`src/rtl/rv32_mod_instruction_fetch.sv`:
```
// rtl/rv32_mod_instruction_fetch.sv - RV32 fetch unit with a 3-halfword prefetch buffer
// RV32_FETCH_COMPRESSED_EN: halfword granularity with 16-bit instructions; otherwise word-only fetch.
module rv32_mod_instruction_fetch #(
   parameter logic [31:0] RESET_PC = 32'h0000_0000
) (
   input  logic        clk,
   input  logic        rst_n,
   output logic        mem_req,
   output logic [31:0] mem_addr,
   input  logic        mem_ack,
   input  logic [31:0] mem_rdata,
   input  logic        mem_err,
   input  logic        redirect_valid,
   input  logic [31:0] redirect_pc,
   output logic        instr_valid,
   input  logic        instr_ready,
   output logic [31:0] instruction,
   output logic [31:0] instr_pc,
   output logic        instr_fault
);

   typedef enum logic [1:0] {S_IDLE, S_FETCH, S_WAIT, S_FAULT} state_t;

   state_t      r_state;
   state_t      w_state_nxt;
   logic [47:0] r_buf;
   logic [1:0]  r_count;
   logic [31:0] r_fetch_pc;
   logic [31:0] r_instr_pc;
   logic [31:0] r_old_addr;
   logic        r_discard;
   logic        r_fault_done;

   logic        w_ack_ok;
   logic        w_ack_err;
   logic        w_hw0_is16;
   logic        w_complete;
   logic        w_fire;
   logic        w_redir_flt;
   logic [1:0]  w_cons_n;
   logic [1:0]  w_app_n;
   logic [1:0]  w_cnt_c;
   logic [1:0]  w_cnt_nxt;
   logic [31:0] w_app_data;
   logic [47:0] w_shift;
   logic [47:0] w_mask;
   logic [47:0] w_buf_nxt;

   // A response arriving while r_discard is set belongs to a flushed request.
   assign w_ack_ok  = (r_state == S_FETCH) && mem_ack && !mem_err && !r_discard;
   assign w_ack_err = (r_state == S_FETCH) && mem_ack && mem_err && !r_discard;
   assign w_fire    = instr_valid && instr_ready;

   always_comb begin
      w_hw0_is16  = 1'b0;
      w_app_data  = 32'h0;
      w_app_n     = 2'd0;
      w_redir_flt = 1'b0;
`ifdef RV32_FETCH_COMPRESSED_EN
      w_hw0_is16 = (r_buf[1:0] != 2'b11);
      if (w_ack_ok) begin
         w_app_data = r_fetch_pc[1] ? {16'h0, mem_rdata[31:16]} : mem_rdata;
         w_app_n    = r_fetch_pc[1] ? 2'd1 : 2'd2;
      end
`else
      w_redir_flt = redirect_pc[1];
      if (w_ack_ok) begin
         w_app_data = mem_rdata;
         w_app_n    = 2'd2;
      end
`endif
      w_complete = ((r_count >= 2'd1) && w_hw0_is16) || (r_count >= 2'd2);
      w_cons_n   = 2'd0;
      if (w_fire && w_complete) begin
         w_cons_n = w_hw0_is16 ? 2'd1 : 2'd2;
      end
      w_cnt_c   = r_count - w_cons_n;
      w_cnt_nxt = w_cnt_c + w_app_n;
      w_shift   = r_buf >> {w_cons_n, 4'b0000};
      w_mask    = (48'h1 << {w_cnt_c, 4'b0000}) - 48'h1;
      w_buf_nxt = (w_shift & w_mask) | ({16'h0, w_app_data} << {w_cnt_c, 4'b0000});
   end

   always_ff @(posedge clk) begin
      if (!rst_n) begin
         r_state <= S_IDLE;
      end else begin
         r_state <= w_state_nxt;
      end
   end

   always_comb begin
      w_state_nxt = r_state;
      if (redirect_valid) begin
         w_state_nxt = w_redir_flt ? S_FAULT : S_FETCH;
      end else begin
         case (r_state)
            S_IDLE:  w_state_nxt = S_FETCH;
            S_FETCH: begin
               if (w_ack_err) begin
                  w_state_nxt = S_FAULT;
               end else if (w_ack_ok && (w_cnt_nxt > 2'd1)) begin
                  w_state_nxt = S_WAIT;
               end
            end
            S_WAIT: begin
               if (w_cnt_nxt <= 2'd1) begin
                  w_state_nxt = S_FETCH;
               end
            end
            default: w_state_nxt = r_state;
         endcase
      end
   end

   always_comb begin
      mem_req     = r_discard || (r_state == S_FETCH);
      mem_addr    = r_discard ? r_old_addr : (r_fetch_pc & ~32'd3);
      instr_valid = w_complete || ((r_state == S_FAULT) && !r_fault_done);
      instr_fault = (r_state == S_FAULT) && !r_fault_done && !w_complete;
      instruction = w_hw0_is16 ? {16'h0, r_buf[15:0]} : r_buf[31:0];
      instr_pc    = r_instr_pc;
   end

   always_ff @(posedge clk) begin
      if (!rst_n) begin
         r_buf        <= 48'h0;
         r_count      <= 2'd0;
         r_fetch_pc   <= RESET_PC;
         r_instr_pc   <= RESET_PC;
         r_old_addr   <= 32'h0;
         r_discard    <= 1'b0;
         r_fault_done <= 1'b0;
      end else begin
         if (r_discard && mem_ack) begin
            r_discard <= 1'b0;
         end
         if (redirect_valid) begin
            r_count      <= 2'd0;
            r_fetch_pc   <= redirect_pc;
            r_instr_pc   <= redirect_pc;
            r_fault_done <= 1'b0;
            // The bus still owns the old request; keep presenting it until it completes.
            if (!r_discard && (r_state == S_FETCH) && !mem_ack) begin
               r_discard  <= 1'b1;
               r_old_addr <= mem_addr;
            end
         end else begin
            r_count <= w_cnt_nxt;
            r_buf   <= w_buf_nxt;
            if (w_ack_ok) begin
               r_fetch_pc <= (r_fetch_pc & ~32'd3) + 32'd4;
            end
            if (w_cons_n != 2'd0) begin
               r_instr_pc <= r_instr_pc + {29'd0, w_cons_n, 1'b0};
            end
            if (w_fire && !w_complete) begin
               r_fault_done <= 1'b1;
            end
         end
      end
   end

endmodule

```
`config.mk`:
```
export PLATFORM = asap7
export DESIGN_NAME = rv32_mod_instruction_fetch
export DESIGN_NICKNAME = d
export VERILOG_FILES = /design/src/rtl/rv32_mod_instruction_fetch.sv
export SDC_FILE = /design/constraint.sdc
export NUM_CORES = 1
export LEC_CHECK = 0
export BUFFER_PORTS_ARGS = -buffer_cell BUFx2_ASAP7_75t_R
export CORE_MARGIN = 0.75
export CORE_UTILIZATION = 55
export CORNER = BC
export DETAILED_ROUTE_END_ITERATION = 6
export MAX_ROUTING_LAYER = M5
export PLACE_DENSITY = 0.78
export SYNTH_ARGS = -nofsm -noshare
export SYNTH_HDL_FRONTEND = slang
export SYNTH_SLANG_ARGS = --single-unit
```
`constraint.sdc`:
```
# times in ps, capacitances in fF
create_clock -name clk -period 290 [get_ports clk]
set_clock_uncertainty 5 [all_clocks]
set_input_delay 43.5 -clock clk [delete_from_list [all_inputs] [get_ports clk]]
set_output_delay 43.5 -clock clk [all_outputs]
set_load 10 [all_outputs]
```
==> out/qor.txt, run 1 <==
Outcome -> finished clean
RSZ-0062 raised after global routing -> false
Total GRT Usage -> 15.0%
Area occupied by multi-input gates -> 53.1 sq um
Number of global-route vias before repair -> 7041
Seq/Total Area, Yosys -> 38.7%
Max-Cap Viols -> 0
Die area -> 222 sq um
Synth Register Bits -> 131
Num rows -> 49
Ranking of synthesized cells by area -> DFFHQNx1 (39%), OA21x2 (5.3%), AND2x2 (5.1%)
Postcts setup bufs -> 0
Grt M3 use -> 19.8%
Top post-synthesis cells by count -> DFFHQNx1 (131), INVx1 (82), AND2x2 (58)
FFs w/ async S/R, synth -> 0%
Slew at the pin closest to its max-slew limit -> 144 ps
TritonCTS buffer count -> 17
Port Buf Inserts -> 168
Design Area, Final -> 122 sq um
Worst-path maximum fanout -> 37
Core footprint -> 176 sq um
Worst-case reg-to-reg path depth -> 6
Fin crit period -> 280 ps
Final Max Slew Viols -> 0
Worst setup SP type -> register
Pleak -> 80.4 nW
Slew headroom -> 55.1%
Maximum number of pins on one net before global-route repair -> 69
Placed cell area -> 112 sq um
Worst-skew pair later-pin latency -> 65 ps
Post-synth top area share -> 38.7%
# diodes -> 0
Main synth FF type -> DFFHQNx1
Maximum clock insertion buffer count -> 2
Post-Syn Area -> 98.6 sq um
Initial Util -> 55.9%
Compound-Gate Fraction of Synth Area -> 20.8%
Share of layout cells above drive strength 1 -> 47.3%
GR Layer Usage M2 -> 30.0%
Via/cell ratio -> 7.03
Die Wd -> 14.9 um
Syn nets -> 851
Drt total wl -> 2130 um
Global route overflow -> 0
Die H -> 14.9 um
Period utilization -> 96.5%
Routed WL per cell -> 1.96 um
First-pass GRT wire length -> 3370 um
Worst EP required -> 242 ps
Xor/xnor share of the synthesized area -> 6.51%
Gate count of the mapped netlist -> 781
Initial DRT Pass Iterations -> 4
Via Count -> 7639
CTS tree -> done
Initial DRC count -> 232
Area grow syn2layout -> 23.9%
Crit end category -> output port
DP Wirelength -> 1530 um
# setup viols final -> 0
FMAX -> 3570 MHz
Adder-cell share of the synthesized area -> 0%
Post-synthesis simple-gate area fraction -> 26.5%
GP Congestion -> 0.602
Syn Area/Cell -> 0.126 sq um
Peak supply drop -> 0.00647 V
CTS Root Buffer Type -> BUFx4
Most Used Layer, Global Route -> M2
H-Tree Depth -> 4
M4 Track Usage GR -> 3.11%
CTS clk-pin slew, worst paths -> 13 ps
Crit Path Class -> reg -> out
Hold-critical path depth -> 3
Hold Crit Class -> in -> reg
Most numerous cell in the Yosys netlist -> DFFHQNx1
Cell variety after synth -> 26
YS warnings -> 1
Fillcell total -> 918
Clk sinks -> 131
Setup TNS -> 0 ps
Sequential Area -> 38.2 sq um
Final nets -> 1045
Crit path DAT -> 231 ps
Largest family of logic cells by synthesized area -> simple AND/OR/NAND/NOR gates
Placed insts -> 1012
Area leader, netlist -> DFFHQNx1
Util after Layout -> 69.2%
Fin. Hold Viols -> 0
PD cells -> 17400 nW/um^2
DRC -> 0
I/O pins -> 169
Fin cells -> 1086
Antenna Nets Post-Route -> 0
==> routing by layer <==
layer | wire, um | share of wire [%] | vias up
M1 | - | - | 3072
M2 | 895 | 42 | 3940
M3 | 929 | 44 | 506
M4 | 205 | 9.6 | 121
M5 | 100 | 4.7 | 0
M6 | 0 | 0 | 0
M7 | 0 | 0 | -
==> metrics by stage <==
stage                     hold slack (ps)  total power, mW  setup slack [ps]
after detailed placement             38.3             1.11              22.3
after floorplan                      37.2             1.04              26.4
final                                1.49             2.13              10.2
after global placement               38.4             1.10              24.2
after CTS                           0.258             2.13              4.26
after global routing                0.110             2.17              2.06
==> logic make-up (layout without fill, tap and decap cells) <==
kind of cell    Yosys count  after routing
flops                   131            131
xor+xnor                 40             40
simple gates            288            288
buf+inv                 133            340
compound gates          189            189
==> path summary, 6_finish.rpt <==
kind,from,to,slack [ps]
worst max-delay path,r_discard,mem_addr[27],10
worst min-delay path,redirect_pc[5],r_fetch_pc[5],1
worst max register to register,r_fetch_pc[4],r_fetch_pc[31],21
worst min register to register,r_old_addr[0],r_old_addr[0],39
==> timing repair <==
item | 4_1_cts | 5_1_grt
endpoints found under the setup margin | 0 | 4
hold buffers | 24 | 18
gates resized for setup | 0 | 1
hold endpoints to repair | 29 | 18
==> layout make-up <==
type,count,share of cell area (%)
Clock buffer,29,5.96
Tap cell,98,2.34
Multi-Input combinational cell,517,43.5
Inverter,82,2.94
Clock inverter,3,0.203
Timing Repair Buffer,226,13.8
Sequential cell,131,31.3
==> report_power, final <==
part | internal (mW) | total (mW) | switching (mW)
Sequential | 0.721 | 0.754 | 0.0335
Combinational | 0.142 | 0.346 | 0.204
Clock | 0.730 | 1.03 | 0.298
==> cells in the final DEF, fill, tap and decap left out, types with 33 or more instances in the layout <==
cell type	n
OA211x2	40
AND2x2	58
BUFx2	210
DFFHQNx1	131
OR4x1	33
NOR2x1	40
OA21x2	51
INVx1	82
AND3x1	51
NAND2x1	49
==> state kept, by name, summed over array words and instances, names as in the netlist <==
name and flops:
r_count 1, r_fetch_pc 30, r_old_addr 32, r_buf 32, r_state 2, instr_pc 32
r_discard 1, r_fault_done 1
==> worst max-delay path, cell delays in order (launching register included) <==
cell      delay [ps]
DFFHQNx1          44
INVx1             10
BUFx4             44
NAND2x1           21
OA21x2            19
BUFx2             26
Note: power is estimated with default switching activity, not from simulation.
==> run 2: changes to the inputs <==
MAX_ROUTING_LAYER = default   (was M5)
PLACE_DENSITY = 0.81   (was 0.78)
==> run 2 against run 1 <==
Routed wire length up 1.7%. Worst hold slack better by 1.4 ps. Die area unchanged. Global-route usage down 3.4 points. Sequential power about the same. Count of clock-buffer cells in the layout down 2. Critical path depth unchanged. Worst setup slack worse by 0.29 ps. Sequential cell count unchanged. Core utilization down 0.48 points. Sequential share of layout area up 0.22 points. Critical path type unchanged.
==> out/qor.txt, run 2 (same netlist as run 1, synthesis figures left out) <==
Most frequent cells in the layout -> BUFx2 (211), DFFHQNx1 (131), INVx1 (82), AND2x2 (58)
Slew headroom -> 66.8% (+12 points)
# setup viols final -> 0 (unchanged)
First-pass GRT wire length -> 3370 um (about the same)
CP max stage cell -> DFFHQNx1
DP Wirelength -> 1540 um (+0.68%)
Worst EP required -> 242 ps (about the same)
Final nets -> 1046 (+0.096%)
Routed wl M3 -> 932 um (+0.32%)
Antenna Nets Post-Route -> 0 (unchanged)
Flop2flop setup slack -> 27 ps (+6 ps)
Fin. Hold Viols -> 0 (unchanged)
Total GRT Usage -> 11.6% (-3.4 points)
Crit Reg-Reg Endpoint -> r_fetch_pc[31]
Sequential Area -> 38.2 sq um (unchanged)
Final Max Slew Viols -> 0 (unchanged)
Hold Crit Class -> in -> reg
Global route overflow -> 0 (unchanged)
Drt total wl -> 2170 um (+1.7%)
Maximum number of pins on one net before global-route repair -> 65 (-5.8%)
Crit end category -> output port
CTS clk-pin slew, worst paths -> 12 ps (about the same)
Clk sinks -> 131 (unchanged)
Crit path largest cell delay -> 48 ps (+5 ps)
M2 Wirelength -> 863 um (-3.6%)
Port Buf Inserts -> 168 (unchanged)
Post-place setup slack -> 24.7 ps (+2.34 ps)
Die Wd -> 14.9 um (unchanged)
Routed WL per cell -> 1.99 um (+1.6%)
Placed insts -> 1012 (unchanged)
RSZ-0062 raised after global routing -> false
Hold-critical path depth -> 3 (unchanged)
Area grow syn2layout -> 23.1%
DRC -> 0 (unchanged)
Final WS setup -> 9.88 ps (-0.286 ps)
Fillcell total -> 871 (-5.1%)
Via/cell ratio -> 7.19 (+2.2%)
Period utilization -> 96.6% (+0.099 points)
FMAX -> 3570 MHz (-0.10%)
Min-delay src -> redirect_pc[20]
Postcts setup bufs -> 0 (unchanged)
Util after Layout -> 68.8% (-0.48 points)
GP Congestion -> 0.577 (-4.2%)
Worst-skew pair later-pin latency -> 62 ps (-3 ps)
# diodes -> 0 (unchanged)
Crit Path Class -> reg -> out
Most common cell after layout, fill and taps aside -> BUFx2
Worst-case reg-to-reg path depth -> 6 (unchanged)
Max-Cap Viols -> 0 (unchanged)
Num rows -> 49 (unchanged)
Core footprint -> 176 sq um (unchanged)
I/O pins -> 169 (unchanged)
Initial DRT Pass Iterations -> 4 (unchanged)
Pleak -> 79.5 nW (-1.1%)
Setup TNS -> 0 ps (unchanged)
Die H -> 14.9 um (unchanged)
Peak supply drop -> 0.00625 V (-3.4%)
Slew at the pin closest to its max-slew limit -> 106 ps (-37.3 ps)
WHS Endpoint -> instr_pc[20]
Worst hold slack -> 2.91 ps (+1.42 ps)
Routed wl M4 -> 261 um (+27%)
Via Count -> 7817 (+2.3%)
Worst setup SP type -> register
Worst-path maximum fanout -> 37 (unchanged)
PD cells -> 16600 nW/um^2 (-4.4%)
Share of layout cells above drive strength 1 -> 47.3% (+0.053 points)
Outcome -> finished clean
CTS Root Buffer Type -> BUFx4
Die area -> 222 sq um (unchanged)
Maximum clock insertion buffer count -> 2 (unchanged)
TritonCTS buffer count -> 17 (unchanged)
Area occupied by multi-input gates -> 53.1 sq um (unchanged)
Critical path cell sequence -> INVx1 -> BUFx5 -> NAND2x1 -> OA21x2 -> BUFx2
Number of global-route vias before repair -> 6909 (-1.9%)
Crit path DAT -> 232 ps (about the same)
Initial DRC count -> 209 (-9.9%)
Fin crit period -> 280 ps (+0.286 ps)
CTS tree -> done
Initial Util -> 55.9% (unchanged)
Fin cells -> 1087 (+0.092%)
Worst r2r src -> r_fetch_pc[13]
H-Tree Depth -> 4 (unchanged)
run 2: changes by cell type in the layout (fill, tap and decap cells not counted), sizes merged:
cell	previous run	this run
INV	85	87
BUF	255	254
run 2: routing by layer:
layer	track usage [%]	part of all wire, %	up-vias
M2	29.7	40	4039
M6	0	0	0
M3	19.5	43	570
M1	-	-	3074
M7	0	0	-
M5	4.30	5.0	0
M4	3.77	12	134
run 2: worst max-delay path by stage:
stage	from	end	slack, ps	depth (start not counted)
after floorplan	r_fetch_pc[12]	r_fetch_pc[31]	26	6
after global placement	r_fetch_pc[13]	r_fetch_pc[31]	26	6
after detailed placement	r_fetch_pc[13]	r_fetch_pc[31]	25	6
after CTS	r_discard	mem_addr[26]	3	5
after global routing	r_discard	mem_addr[27]	3	5
final	r_discard	mem_addr[27]	10	5
run 2: report_power, final:
group	switching, mW	internal (mW)	total, mW
logic	0.204	0.142	0.346
clock network	0.300	0.620	0.920
registers	0.0335	0.721	0.754
total	0.538	1.48	2.02
run 2: area by class of cell:
class                      instances  share of cell area [%]
multi-input combinational        517                    43.8
sequential                       131                    31.5
clock inverter                     5                   0.373
clock buffer                      27                    5.11
inverter                          82                    2.96
timing repair buffer             227                    14.0
tap                               98                    2.36
run 2: metrics by stage:
| stage | cell area [sq um] | power [mW] |
|---|---|---|
| after detailed placement | 112 | 1.11 |
| after floorplan | 98.6 | 1.04 |
| after global routing | 121 | 2.06 |
| after CTS | 120 | 2.02 |
| final | 121 | 2.02 |
| after global placement | 112 | 1.10 |
run 2: timing repair:
item,CTS,global route
hold buffers,27,16
resized for setup,1,2
setup endpoints to repair,4,5
hold endpoints to repair,31,18
run 2: critical path: cells and delay by family (launching register included):
| family | cells | cell delay (ps) |
|---|---|---|
| AOI/OAI and AO/OA | 1 | 19 |
| buffers and inverters | 3 | 76 |
| DFF | 1 | 48 |
| and+or+nand+nor | 1 | 19 |
